[config.mk]
export PLATFORM = ihp-sg13g2
export DESIGN_NAME = acc_bcd_display
export DESIGN_NICKNAME = d
export VERILOG_FILES = /design/src/rtl/acc_display_pkg.sv /design/src/rtl/bcd_to_seg7.sv /design/src/rtl/acc_bcd_display.sv
export SDC_FILE = /design/constraint.sdc
export NUM_CORES = 1
export LEC_CHECK = 0
export BUFFER_PORTS_ARGS = -buffer_cell sg13g2_buf_4
export CORE_ASPECT_RATIO = 1.2
export CORE_UTILIZATION = 63
export DETAILED_ROUTE_END_ITERATION = 6
export GPL_ROUTABILITY_DRIVEN = 0
export PLACE_DENSITY = 0.95
export SLEW_MARGIN = 20
export SYNTH_ARGS = -nofsm -noshare
export SYNTH_HDL_FRONTEND = slang
export SYNTH_SLANG_ARGS = --single-unit
[constraint.sdc]
create_clock -name clk -period 3 [get_ports clk]
set_input_delay 0.15 -clock clk [delete_from_list [all_inputs] [get_ports clk]]
set_output_delay 0.15 -clock clk [all_outputs]
set_load 0.01 [all_outputs]
[src/rtl/acc_display_pkg.sv]
// acc_display_pkg
//   Shared definitions for the accumulator BCD display stage: the converter
//   FSM state encoding and the active-low 7-segment patterns ({g,f,e,d,c,b,a},
//   0 = segment lit).
package acc_display_pkg;

  typedef enum logic [1:0] {
    ST_IDLE  = 2'd0,
    ST_SHIFT = 2'd1,
    ST_LATCH = 2'd2
  } state_e;

  localparam logic [6:0] SEG_BLANK = 7'h7F;

  localparam logic [6:0] SEG_0 = 7'b1000000;
  localparam logic [6:0] SEG_1 = 7'b1111001;
  localparam logic [6:0] SEG_2 = 7'b0100100;
  localparam logic [6:0] SEG_3 = 7'b0110000;
  localparam logic [6:0] SEG_4 = 7'b0011001;
  localparam logic [6:0] SEG_5 = 7'b0010010;
  localparam logic [6:0] SEG_6 = 7'b0000010;
  localparam logic [6:0] SEG_7 = 7'b1111000;
  localparam logic [6:0] SEG_8 = 7'b0000000;
  localparam logic [6:0] SEG_9 = 7'b0010000;

endpackage

[src/rtl/bcd_to_seg7.sv]
// bcd_to_seg7
//   Combinational BCD nibble to active-low 7-segment decoder.
//   Ports:
//     nibble_i  BCD digit (values above 9 decode to blank)
//     blank_i   force the display dark
//     seg_o     active-low segments {g,f,e,d,c,b,a}
module bcd_to_seg7
  import acc_display_pkg::*;
(
  input  logic [3:0] nibble_i,
  input  logic       blank_i,
  output logic [6:0] seg_o
);

  always_comb begin
    seg_o = SEG_BLANK;
    if (!blank_i) begin
      unique case (nibble_i)
        4'd0:    seg_o = SEG_0;
        4'd1:    seg_o = SEG_1;
        4'd2:    seg_o = SEG_2;
        4'd3:    seg_o = SEG_3;
        4'd4:    seg_o = SEG_4;
        4'd5:    seg_o = SEG_5;
        4'd6:    seg_o = SEG_6;
        4'd7:    seg_o = SEG_7;
        4'd8:    seg_o = SEG_8;
        4'd9:    seg_o = SEG_9;
        default: seg_o = SEG_BLANK;
      endcase
    end
  end

endmodule

[src/rtl/acc_bcd_display.sv]
// acc_bcd_display
//   Captures the 8-bit accumulator result plus its carry bit as one unsigned
//   operand, converts it to BCD with a one-bit-per-clock shift-add-3 sequence
//   and registers the decoded digits onto three active-low 7-seg displays,
//   optionally blanking leading zeros. Displays hold between conversions.
//   Ports:
//     clk          rising-edge clock
//     reset        synchronous active-high reset
//     start        conversion request, honoured only while idle
//     value, ovf   operand {ovf, value}, sampled on the accepting edge
//     busy         conversion in progress (SHIFT or LATCH)
//     done         one-cycle pulse following the display update
//     HEX0..HEX2   units / tens / hundreds segments, active-low
module acc_bcd_display #(
  parameter int unsigned WIDTH    = 9,
  parameter int unsigned DIGITS   = 3,
  parameter bit          BLANK_LZ = 1'b1
) (
  input  logic       clk,
  input  logic       reset,
  input  logic       start,
  input  logic [7:0] value,
  input  logic       ovf,
  output logic       busy,
  output logic       done,
  output logic [6:0] HEX0,
  output logic [6:0] HEX1,
  output logic [6:0] HEX2
);

  import acc_display_pkg::*;

  localparam int unsigned CNT_W = $clog2(WIDTH + 1);
  localparam int unsigned BCD_W = 4 * DIGITS;

  state_e                   state_q, state_d;
  logic [CNT_W-1:0]         cnt_q, cnt_d;
  logic [BCD_W-1:0]         bcd_q, bcd_d, bcd_adj;
  logic [WIDTH-1:0]         op_q, op_d;
  logic [BCD_W+WIDTH-1:0]   shift_w;
  logic                     done_q, done_d;
  logic [6:0]               hex0_q, hex0_d, hex1_q, hex1_d, hex2_q, hex2_d;

  logic [DIGITS-1:0]        blank_w;
  logic [6:0]               seg_w [DIGITS];

  // Shift-add-3 correction: any nibble >= 5 would reach >= 10 after the
  // doubling, so pre-add 3 to carry it into the next decade.
  always_comb begin
    bcd_adj = bcd_q;
    for (int unsigned i = 0; i < DIGITS; i++) begin
      if (bcd_q[4*i +: 4] >= 4'd5) begin
        bcd_adj[4*i +: 4] = bcd_q[4*i +: 4] + 4'd3;
      end
    end
  end

  assign shift_w = {bcd_adj, op_q} << 1;

  // A digit is blanked when it and every more-significant digit are zero;
  // the units digit always shows.
  always_comb begin
    logic higher_zero;
    int unsigned d;
    higher_zero = 1'b1;
    blank_w     = '0;
    for (int unsigned i = 0; i < DIGITS; i++) begin
      d           = DIGITS - 1 - i;
      higher_zero = higher_zero & (bcd_q[4*d +: 4] == 4'd0);
      blank_w[d]  = BLANK_LZ & higher_zero & (d != 0);
    end
  end

  for (genvar g = 0; g < DIGITS; g++) begin : g_seg
    bcd_to_seg7 u_seg (
      .nibble_i (bcd_q[4*g +: 4]),
      .blank_i  (blank_w[g]),
      .seg_o    (seg_w[g])
    );
  end

  always_comb begin
    state_d = state_q;
    cnt_d   = cnt_q;
    bcd_d   = bcd_q;
    op_d    = op_q;
    done_d  = 1'b0;
    hex0_d  = hex0_q;
    hex1_d  = hex1_q;
    hex2_d  = hex2_q;
    unique case (state_q)
      ST_IDLE: begin
        if (start) begin
          op_d    = WIDTH'({ovf, value});
          bcd_d   = '0;
          cnt_d   = '0;
          state_d = ST_SHIFT;
        end
      end
      ST_SHIFT: begin
        bcd_d = shift_w[BCD_W+WIDTH-1:WIDTH];
        op_d  = shift_w[WIDTH-1:0];
        cnt_d = cnt_q + CNT_W'(1);
        if (cnt_q == CNT_W'(WIDTH - 1)) begin
          state_d = ST_LATCH;
        end
      end
      ST_LATCH: begin
        hex0_d  = seg_w[0];
        hex1_d  = seg_w[1];
        hex2_d  = seg_w[2];
        done_d  = 1'b1;
        state_d = ST_IDLE;
      end
      default: state_d = ST_IDLE;
    endcase
  end

  always_ff @(posedge clk) begin
    if (reset) begin
      state_q <= ST_IDLE;
      cnt_q   <= '0;
      bcd_q   <= '0;
      op_q    <= '0;
      done_q  <= 1'b0;
      hex0_q  <= SEG_BLANK;
      hex1_q  <= SEG_BLANK;
      hex2_q  <= SEG_BLANK;
    end else begin
      state_q <= state_d;
      cnt_q   <= cnt_d;
      bcd_q   <= bcd_d;
      op_q    <= op_d;
      done_q  <= done_d;
      hex0_q  <= hex0_d;
      hex1_q  <= hex1_d;
      hex2_q  <= hex2_d;
    end
  end

  assign busy = (state_q != ST_IDLE);
  assign done = done_q;
  assign HEX0 = hex0_q;
  assign HEX1 = hex1_q;
  assign HEX2 = hex2_q;

endmodule

# Yosys cells after proc, flatten, opt, wreduce, memory -nomap -nowiden

Memories as Yosys holds them, arrays and structs flattened. A register that Yosys moved wholly into a read port is not among the register bits.
Cells that the tools add are included.

Flip-flop bits (word level): 42
Bits in latches: 0
Bits in writable memories: 0
ROM bits: 336
Input bits: 12
Output and inout bits: 23
Logic and storage cells: 49
Memories kept: 3

Add/subtract/negate cells: 4
Multiply operators: 0
Div/mod/pow operators: 0
$lt $le $gt $ge: 3
Equal/unequal tests: 5
Shifts and indexed selects: 0
Multiplexer cells: 19
Bitwise operators: 1
Reduce and logical (&&, ||, !) cells: 7

Memories:

| memory          | depth | width | read ports | clocked after Yosys merged registers in | write ports | line              | text |
|---|---|---|---|---|---|---|---|
| (no name shown) | 16    | 7     | 1          | 1                                       | 0           | bcd_to_seg7.sv:18 | `unique case (nibble_i)` |
| (no name shown) | 16    | 7     | 1          | 1                                       | 0           | bcd_to_seg7.sv:18 |  |
| (no name shown) | 16    | 7     | 1          | 1                                       | 0           | bcd_to_seg7.sv:18 |  |

Operators by type and width:

| operator              | count |
|---|---|
| $mux W4               | 7 |
| $pmux W12 S2          | 1 |
| $pmux W9 S2           | 1 |
| $mux W7               | 2 |
| $ge A4 B3 Y1 const B  | 3 |
| $mux W12              | 1 |
| $mux W9               | 1 |
| $add A4 B2 Y4 const B | 2 |
| $logic_not A4 Y1      | 2 |
| $pmux W4 S2           | 1 |
| $add A4 B1 Y4 const B | 1 |
| $eq A4 B4 Y1 const B  | 1 |
| $mux W2               | 2 |
| $ne A2 B2 Y1 const B  | 2 |
| $pmux W2 S2           | 1 |
| $reduce_and A2 Y1     | 2 |
| $reduce_bool A2 Y1    | 2 |
| $add A3 B2 Y3 const B | 1 |
| $mux W3               | 1 |
| $eq A2 B1 Y1 const B  | 1 |
| $eq A2 B2 Y1 const B  | 1 |
| $logic_not A2 Y1      | 1 |
| $and A1 B1 Y1         | 1 |
| $mux W1               | 1 |

# Longest topological paths before layout

Gate-level depths: netlist of the first run.

Depth after elaboration: 5
Gate-level depth with buffers: 9

# Hierarchy

A second synthesis of the first run with hierarchy kept.

Cell total of the unflattened synthesis: 316
Area, all modules: 5174.3 um^2

Modules (own cells, without submodules):

| module                           | times used | cells each | area an instance (um^2) | seq. area each (um^2) |
|---|---|---|---|---|
| acc_bcd_display                  | 1          | 233        | 4316.2                  | 2400.5 |
| bcd_to_seg7 (g_seg[0].u_seg ...) | 2          | 28         | 288.5                   | 0.0 |
| bcd_to_seg7 (g_seg[1].u_seg)     | 1          | 27         | 281.2                   | 0.0 |

# Worst setup path after synthesis of the first run

No wires, ideal clock.

Path type: register -> register
From: reg state_q[0]
To: reg with a tool-made name
Arrival: 0.950 ns
Data required time: 2.879 ns
Slack: 1.929 ns
Cell stages (with the launch flop): 9
Path buffers: 2
Clock period less this slack: 1.071 ns
Path through: dfrbpq_1 -> buf_8 -> nor2b_2 -> buf_8 -> nand3_1 -> and3_2 -> nand2_2 -> xnor2_1 -> or3_1

RTL lines:

| element                | line                   | text |
|---|---|---|
| from (decl)            | acc_bcd_display.sv:36  | `state_e state_q, state_d;` |
| from (signal assigned) | acc_bcd_display.sv:130 | `state_q <= state_d;` |

==> results of run 1 <==
routing by layer:
layer	GRT usage	vias up	wire, um
Metal1	-	1466	-
Metal2	0.248	1229	5910
Metal3	0.108	95	3700
Metal4	0.00221	2	468
Metal5	0	-	2
final cells by class:
type | count | share of cell area
Timing Repair Buffer | 64 | 0.100
Clock buffer | 17 | 0.0552
Clock inverter | 1 | 0.000767
Sequential cell | 63 | 0.435
Tie cell | 63 | 0.0644
Multi-Input combinational cell | 267 | 0.339
Inverter | 8 | 0.00613
per-stage QoR:
step / util / worst slack, ns / instances / hold slack (ns)
floorplan: - / 1.93 / 430 / 0.283
global placement: 0.752 / 1.70 / 465 / 0.294
detailed placement: 0.752 / 1.62 / 465 / 0.296
CTS: 0.796 / 1.59 / 483 / 0.0614
global route: 0.796 / 1.46 / 483 / 0.0520
finish: 0.796 / 1.57 / 483 / 0.0742
layout by cell type, fill, tap and decap left out:
master    Yosys  layout
nor2_1       67      67
dfrbpq_1     63      63
tiehi         1      63
a21oi_1      40      40
o21ai_1      38      38
nand2_1      35      35
buf_4         0      35
buf_1        18      30
buf_8         5      16
a22oi_1      15      15
nand3_1       9       9
inv_1         8       9
nand2b_1      8       8
nor3_1        8       8
or2_1         6       6
a21o_1        5       5
nor2b_1       5       5
nand3b_1      4       4
and2_1        4       4
xnor2_1       3       3
or3_1         3       3
mux2_1        2       2
nand2_2       2       2
and3_1        2       2
xor2_1        2       2
or4_1         2       2
a221oi_1      2       2
nor2_2        1       1
nor2b_2       1       1
and3_2        1       1
nor3_2        1       1
nor4_1        1       1
worst max path at each step:
stage / end / slack [ns]
floorplan: flip-flop / 1.93
global placement: flip-flop / 1.70
detailed placement: flip-flop / 1.62
CTS: flip-flop / 1.59
global route: flip-flop / 1.46
finish: flip-flop / 1.57
where the power goes:
group	switching (mW)	total, mW	internal (mW)
Combinational	0.0408	0.0616	0.0207
Sequential	0.00476	1.11	1.10
Clock	0.229	0.631	0.402
critical path: stages (launching register included):
cell and delay (ns):
dfrbpq_1 0.20, buf_1 0.18, nand2b_1 0.16, or4_1 0.12
nand3_1 0.29, nor3_2 0.15, o21ai_1 0.11, a21oi_1 0.10
logic make-up (layout without fill, tap and decap cells):
family | Yosys count | after routing | share of synthesized area
buf+inv | 37 | 90 | 0.0593
mux | 2 | 2 | 0.00621
simple gates | 160 | 160 | 0.228
xor+xnor | 5 | 5 | 0.0124
other cells | 1 | 63 | 0.00124
flops | 63 | 63 | 0.528
compound gates | 100 | 100 | 0.165
==> out/summary.txt, run 1 <==
Status = finished with violations
Failing checks = max-fanout violations
Final min period = 1.43 ns
Fin crit share = 0.477
Post-Syn Area = 0.00584 mm^2
Maximum clock frequency = 699 MHz
Detail Placement HPWL = 7310 um
Reg clk slew, reported paths = 0.03 ns
Synth cell types = 32
Vias = 2792
Post-CTS Hold Fix Bufs = 0
Fillers = 337
Post-DR wirelength/cell = 20.9 um
Crit path max fanout = 8
Synthesis-to-layout area growth = 21.5%
Worst reg2reg setup slack = 1.57 ns
Height of the die = 141 um
Critical Path End Type = flip-flop
Via density per instance = 5.78
H-tree lvl count = 4
Max-fanout violation count = 1
Final clock skew = 0.00424 ns
Share of the synthesized area in the top cell type = 0.528
Share of cells above drive strength 1 = 0.118
Clk root buf = buf_4
DR iter-0 viols = 192
Synth top area cells = dfrbpq_1 53%, nor2_1 8.3%, a21oi_1 6.2%
Overall power = 1.80 mW
Layout net count = 496
Synth area leader = dfrbpq_1
Cell Area, Placed = 0.00670 mm^2
Synth top cells by count = 67 x nor2_1, 63 x dfrbpq_1, 40 x a21oi_1
Area taken by flip-flops and latches = 0.00309 mm^2
CTS tree = done
DRC errors left = 0
Synth Instances = 368
LEAKAGE = 165 nW
Core Box Area = 0.00892 mm^2
Startpoint types = flip-flop
Critical Path Start = state_q[1]
WHS Endpoint = op_q[3]
Tapcells = 0
Global-route wire length before repair = 16300 um
Total global-route track usage = 0.0844
Final setup fails = 0
Slew @ Worst Pin = 0.390 ns
Synth Register Bits = 63
Design area = 0.00710 mm^2
TritonRoute pass-1 iters = 4
Cts repair resizes = 0
Sum Neg Setup Slack = 0 ns
YS warnings = 1
GRT overflow = 0
I/O pin count = 35
Setup bufs post-CTS = 0
Mean area per synthesized cell = 15.9 um^2
Vias in the first global route = 2612
IO buf count = 34
Clock sinks = 63
CP Data Arrival Time = 1.63 ns
Initial antenna violation count = 0
Max clock buf depth = 2
Multi-input gate area = 0.00240 mm^2
RSZ-0062 raised after global routing = false
Clock Latency Late Sink = 0.33 ns
Sequential area share after synthesis = 0.528
Ant. Diodes = 0
Slew margin rel. = 0.844
CP required = 3.20 ns
Cell with the most instances after synthesis = nor2_1
Die Area = 0.0173 mm^2
Max Slew Vio Count = 0
Initial Util = 0.655
Min-delay src = value[3]
CTS Buf Count = 17
Peak VDD IR = 3.09 mV
Total wire length = 10100 um
Crit Path Class = reg2reg
Die width = 123 um
Number of max-cap violations = 0
Rows = 27
Worst hold stages = 5
Worst r2r src = state_q[1]
Largest net degree at the start of global routing = 17
Post-synth top flop = dfrbpq_1
PD cells = 254 mW/mm^2
Hold WC Path Type = in2reg
Antenna Nets Post-Route = 0
Reg2Reg Depth = 7
Final Hold Viols = 0
Note: power is estimated with default switching activity, not from simulation.
==> run 2, diff against run 1 <==
--- a/config.mk
+++ b/config.mk
@@ -5,12 +5,13 @@
 export SDC_FILE = /design/constraint.sdc
 export NUM_CORES = 1
 export LEC_CHECK = 0
+export ABC_AREA = 1
 export BUFFER_PORTS_ARGS = -buffer_cell sg13g2_buf_4
 export CORE_ASPECT_RATIO = 1.2
-export CORE_UTILIZATION = 63
+export CORE_UTILIZATION = 52
 export DETAILED_ROUTE_END_ITERATION = 6
 export GPL_ROUTABILITY_DRIVEN = 0
-export PLACE_DENSITY = 0.95
+export PLACE_DENSITY = 0.86
 export SLEW_MARGIN = 20
 export SYNTH_ARGS = -nofsm -noshare
 export SYNTH_HDL_FRONTEND = slang
==> constraint.sdc (replaced) <==
create_clock -name clk -period 1.15 [get_ports clk]
set_input_delay 0.0575 -clock clk [delete_from_list [all_inputs] [get_ports clk]]
set_output_delay 0.0575 -clock clk [all_outputs]
set_load 0.01 [all_outputs]
==> run 2 against run 1 <==
The flow finishes with violations (max-fanout violations, negative setup slack). Die area up 12%. Critical path type unchanged. Clock power rose to 2.6 times the previous value. Sequential share of layout area down 3.4 points. Highest routed layer unchanged. Core utilization down 5.2 points.
==> out/summary.txt, run 2 <==
Ant. Diodes = 0
Antenna Nets Post-Route = 0
Clock sinks = 63
Fillers = 469
Status = finished with violations
Startpoint types = flip-flop
Top cell by count, worst path = nand2_2
Synthesis-to-layout area growth = 37.2%
Post-DR wirelength/cell = 19.1 um
TritonRoute pass-1 iters = 4
Reg clk slew, reported paths = 0.03 ns
Part of the power in combinational logic = 0.054
Tapcells = 0
CTS tree = done
Core Box Area = 0.0104 mm^2
Height of the die = 149 um
GRT overflow = 0
Placed instance count = 499
Synth Instances = 365
Setup ws final = -0.0400 ns
Post-Syn Area = 0.00563 mm^2
Internal power = 4.06 mW
LEAKAGE = 217 nW
Final clock skew = 0.00469 ns
Vias in the first global route = 2840
Commonest non-fill, non-tap cell in the layout = tiehi
Final Hold Viols = 0
Max-fanout violation count = 1
P_sw = 0.742 mW
Number of max-cap violations = 0
Mean area per synthesized cell = 15.4 um^2
Clk root buf = buf_4
Fin cells = 550
PD cells = 622 mW/mm^2
CP Data Arrival Time = 1.39 ns
Placement Setup Slack = -0.0321 ns
Final min period = 1.19 ns
RSZ-0062 raised after global routing = true
Crit-path max cell delay = 0.20 ns
Layout net count = 563
Initial Util = 0.543
Post-synth top flop = dfrbpq_1
Detail Placement HPWL = 7500 um
Clock Latency Late Sink = 0.33 ns
Largest net degree at the start of global routing = 17
CTS Buf Count = 17
Synth cell types = 25
Slew margin rel. = 0.892
Hold WC Path Type = reg2reg
Fin crit share = 1.03
Share of the synthesized area in the top cell type = 0.549
Die width = 130 um
Maximum clock frequency = 840 MHz
Critical Path End Type = flip-flop
Total global-route track usage = 0.0765
Cell Area, Placed = 0.00684 mm^2
Synth top area cells = dfrbpq_1 55%, a21oi_1 8.7%, nand2_1 8.5%
Synth area leader = dfrbpq_1
Share of cells above drive strength 1 = 0.225
Peak VDD IR = 8.34 mV
Synth Register Bits = 63
H-tree lvl count = 4
Via density per instance = 5.43
DRC errors left = 0
Max Slew Vio Count = 0
Design area = 0.00772 mm^2
Initial antenna violation count = 0
Global-route wire length before repair = 16600 um
Cell with the most instances after synthesis = nand2_1
CP required = 1.35 ns
Sum Neg Setup Slack = -0.239 ns
Max clock buf depth = 2
Switching Fraction = 0.154
Fin Hold WS = 0.287 ns
Slew @ Worst Pin = 0.271 ns
Clock Power Share = 0.338
I/O pin count = 35
DR iter-0 viols = 275
Die Area = 0.0194 mm^2
Sequential area share after synthesis = 0.549
Failing checks = max-fanout violations, negative setup slack
Final setup fails = 11
Total wire length = 10500 um
CP Cell Sequence = o21ai_1, buf_2, nand2_1, nand2_2, nand2_2, buf_2, nand2_2, nand2_2, o21ai_1
Synth top cells by count = 66 x nand2_1, 63 x dfrbpq_1, 54 x a21oi_1
Rows = 29
Fin util = 0.745
Overall power = 4.81 mW
YS warnings = 1
Most frequent cells in the layout = 63 x tiehi, 60 x buf_1, 58 x dfrbpq_1, 54 x a21oi_1
Sequential power share = 0.608
Vias = 2984
Crit path max fanout = 6
Crit Path Class = reg2reg
Slowest-stage cell, CP = dfrbpq_2
IO buf count = 34
## run 2: kinds of logic (layout without fill, tap and decap cells)
| group | Yosys count | after routing | share of synthesized area |
|---|---|---|---|
| buf+inv | 47 | 170 | 0.0555 |
| flops | 63 | 63 | 0.549 |
| simple gates | 143 | 143 | 0.210 |
| compound gates | 109 | 109 | 0.180 |
| xor+xnor | 2 | 2 | 0.00516 |
| other cells | 1 | 63 | 0.00129 |
## run 2: cell type report
class	instances	area, um^2	area share
sequential	63	3100	0.401
multi-input combinational	254	2330	0.302
timing repair buffer	119	1240	0.161
tie	63	457	0.0592
clock buffer	17	392	0.0508
inverter	33	196	0.0254
clock inverter	1	5.44	0.000705
## run 2: path summary, 6_finish.rpt
kind,start,to,slack [ns],cells past startpoint
worst max-delay path,state_q[0],flip-flop,-0.04,9
worst min-delay path,cnt_q[2],cnt_q[2],0.29,2
worst max register to register,state_q[0],flip-flop,-0.04,9
worst min register to register,cnt_q[2],cnt_q[2],0.29,2
## run 2: metal layers
layer | global-route usage | up-vias | wire length (um) | part of all wire
Metal2 | 0.216 | 1283 | 5900 | 0.56
Metal1 | - | 1574 | - | -
Metal5 | 0 | - | 11 | 0.0010
Metal3 | 0.103 | 125 | 3910 | 0.37
Metal4 | 0.00449 | 2 | 703 | 0.067
## run 2: what timing repair did
| action | in CTS | in global routing |
|---|---|---|
| endpoints found under the hold margin | 14 | 0 |
| pin swaps | 2 | 20 |
| gates resized for setup | 5 | 41 |
| hold buffers | 12 | 0 |
| setup buffers | 1 | 21 |
| gates cloned | 0 | 0 |
| setup endpoints to repair | 8 | 28 |
## run 2: worst max-delay path: cells and delay by family, from the launching register on
family	cells	cell delay, ns
AOI/OAI and AO/OA	2	0.22
DFF	1	0.20
buffers and inverters	2	0.27
and+or+nand+nor	5	0.38
## run 2: power by group through the flow
| stage | clock network (mW) | registers, mW | logic (mW) |
|---|---|---|---|
| after CTS | 1.66 | 2.92 | 0.238 |
| after global placement | 0 | 2.94 | 0.204 |
| final | 1.62 | 2.92 | 0.260 |
| after global routing | 1.76 | 2.92 | 0.289 |
| after floorplan | 0 | 2.94 | 0.140 |
| after detailed placement | 0 | 2.94 | 0.212 |
==> run 3, diff against run 2 <==
--- a/config.mk
+++ b/config.mk
@@ -6,12 +6,12 @@
 export NUM_CORES = 1
 export LEC_CHECK = 0
 export ABC_AREA = 1
-export BUFFER_PORTS_ARGS = -buffer_cell sg13g2_buf_4
 export CORE_ASPECT_RATIO = 1.2
-export CORE_UTILIZATION = 52
+export CORE_UTILIZATION = 56
 export DETAILED_ROUTE_END_ITERATION = 6
+export DONT_BUFFER_PORTS = 1
 export GPL_ROUTABILITY_DRIVEN = 0
-export PLACE_DENSITY = 0.86
+export PLACE_DENSITY = 0.87
 export SLEW_MARGIN = 20
 export SYNTH_ARGS = -nofsm -noshare
 export SYNTH_HDL_FRONTEND = slang
==> run 3 against run 2 <==
The run ends with negative hold slack, max-fanout violations, negative setup slack unresolved. Clock skew grew 0.0041 ns. Core utilization shrank 0.93 points. Die area shrank 5.4%. Highest routed layer is now Metal4.
==> out/summary.txt, run 3 (synthesis results as in run 2) <==
Startpoint types = flip-flop
Clock Latency Late Sink = 0.33 ns
Core Box Area = 0.00965 mm^2
Crit Path Class = reg2reg
Commonest non-fill, non-tap cell in the layout = tiehi
Largest net degree at the start of global routing = 37
Design area = 0.00710 mm^2
Fin crit share = 1.05
CP Cell Sequence = o21ai_1, buf_2, inv_2, o21ai_1, nand2_2, nand2_2, nand2_2, nand2_1, nand2_1, nand2_1, nand2_1
Hold WC Path Type = in2reg
Metal2 Wirelength = 5640 um
Final setup fails = 9
CP Data Arrival Time = 1.42 ns
Metal4 routed WL = 673 um
RSZ-0062 raised after global routing = true
Failing checks = negative hold slack, max-fanout violations, negative setup slack
DRC errors left = 0
Critical Path End Type = flip-flop
Placed instance count = 457
Tapcells = 0
Number of max-cap violations = 0
Initial antenna violation count = 0
IO buf count = 0
CTS Buf Count = 17
DR iter-0 viols = 242
Post-CTS Hold Fix Bufs = 12
Height of the die = 145 um
Worst reg2reg setup slack = -0.06 ns
PD cells = 670 mW/mm^2
Antenna Nets Post-Route = 0
Share of cells above drive strength 1 = 0.153
WHS Endpoint = bcd_q[1]
Slew @ Worst Pin = 0.202 ns
Max-fanout violation count = 1
TritonRoute pass-1 iters = 4
Layout net count = 515
Cell Area, Placed = 0.00629 mm^2
I/O pin count = 35
H-tree lvl count = 4
Via density per instance = 5.54
Total wire length = 10000 um
Maximum clock frequency = 829 MHz
Clk root buf = buf_4
Worst hold stages = 1
Reg2Reg Depth = 11
Total global-route track usage = 0.0762
Post-DR wirelength/cell = 20.0 um
Final min period = 1.21 ns
Slew margin rel. = 0.920
Max clock buf depth = 2
Slowest-stage cell, CP = dfrbpq_2
Top cell by count, worst path = nand2_1
Vias in the first global route = 2644
Die width = 127 um
Min-delay src = reset
Status = finished with violations
Global-route wire length before repair = 15800 um
Overall power = 4.76 mW
Worst r2r src = state_q[0]
Rows = 28
Clock sinks = 63
Ant. Diodes = 0
Final clock skew = 0.00880 ns
Fin cells = 502
Highest routing layer actually used = Metal4
Crit path max fanout = 5
Placement Setup Slack = -0.0235 ns
Max Slew Vio Count = 0
Fin Hold WS = -0.213 ns
Crit-path max cell delay = 0.20 ns
Initial Util = 0.583
Peak VDD IR = 4.03 mV
LEAKAGE = 204 nW
Metal3 WL = 3730 um
CTS tree = done
Vias = 2780
Detail Placement HPWL = 6910 um
GRT overflow = 0
Reg clk slew, reported paths = 0.03 ns
CP top delay family = simple AND/OR/NAND/NOR gates
Die Area = 0.0183 mm^2
Final Hold Viols = 39
Most frequent cells in the layout = 63 x tiehi, 57 x dfrbpq_1, 56 x nand2_1, 54 x a21oi_1, 47 x buf_1
Synthesis-to-layout area growth = 26.2%
CP required = 1.36 ns
CP bufs+invs = 2
Setup ws final = -0.0562 ns
==> run 3: cell type report <==
cell class                      instances  area [um^2]
Fill cell                             431         2550
Sequential cell                        63         3100
Timing Repair Buffer                   71          664
Inverter                               33          194
Clock buffer                           17          392
Multi-Input combinational cell        254         2290
Clock inverter                          1         5.44
Tie cell                               63          457
==> run 3: worst reg2reg max path, stage delays in order, from the launching register on <==
cell      delay (ns)
dfrbpq_2        0.20
o21ai_1         0.15
buf_2           0.13
inv_2           0.06
o21ai_1         0.14
nand2_2         0.11
nand2_2         0.07
nand2_2         0.06
nand2_1         0.04
nand2_1         0.05
nand2_1         0.04
nand2_1         0.04
==> run 3: metal layers <==
layer / vias up / GRT usage
Metal1: 1479 / -
Metal2: 1183 / 0.215
Metal3: 118 / 0.100
Metal4: 0 / 0.00176
Metal5: - / 0
==> run 3: worst max path at each step <==
stage,startpoint,end,slack (ns),depth (start not counted)
after global placement,state_q[0],flip-flop,0.007,9
after floorplan,bcd_q[4],flip-flop,0.1,11
after detailed placement,state_q[0],flip-flop,-0.02,8
after CTS,bcd_q[4],flip-flop,0.002,11
after global routing,state_q[0],flip-flop,-0.24,10
final,state_q[0],flip-flop,-0.06,11
==> run 3: what timing repair did <==
item / 4_1_cts / 5_1_grt
resized for setup: 12 / 21
endpoints found under the setup margin: 11 / 25
setup buffers: 6 / 11
pin swaps: 6 / 10
hold endpoints to repair: 51 / 38
==> run 3: through the flow <==
stage / TNS, ns / utilization
global route: -2.44 / 0.736
floorplan: 0 / -
finish: -0.423 / 0.736
CTS: 0 / 0.721
detailed placement: -0.115 / 0.651
global placement: 0 / 0.651
==> run 3: where the power goes <==
part           internal (mW)  switching, mW
registers               2.90         0.0170
clock network           1.05          0.586
logic                 0.0782          0.126
total                   4.03          0.729
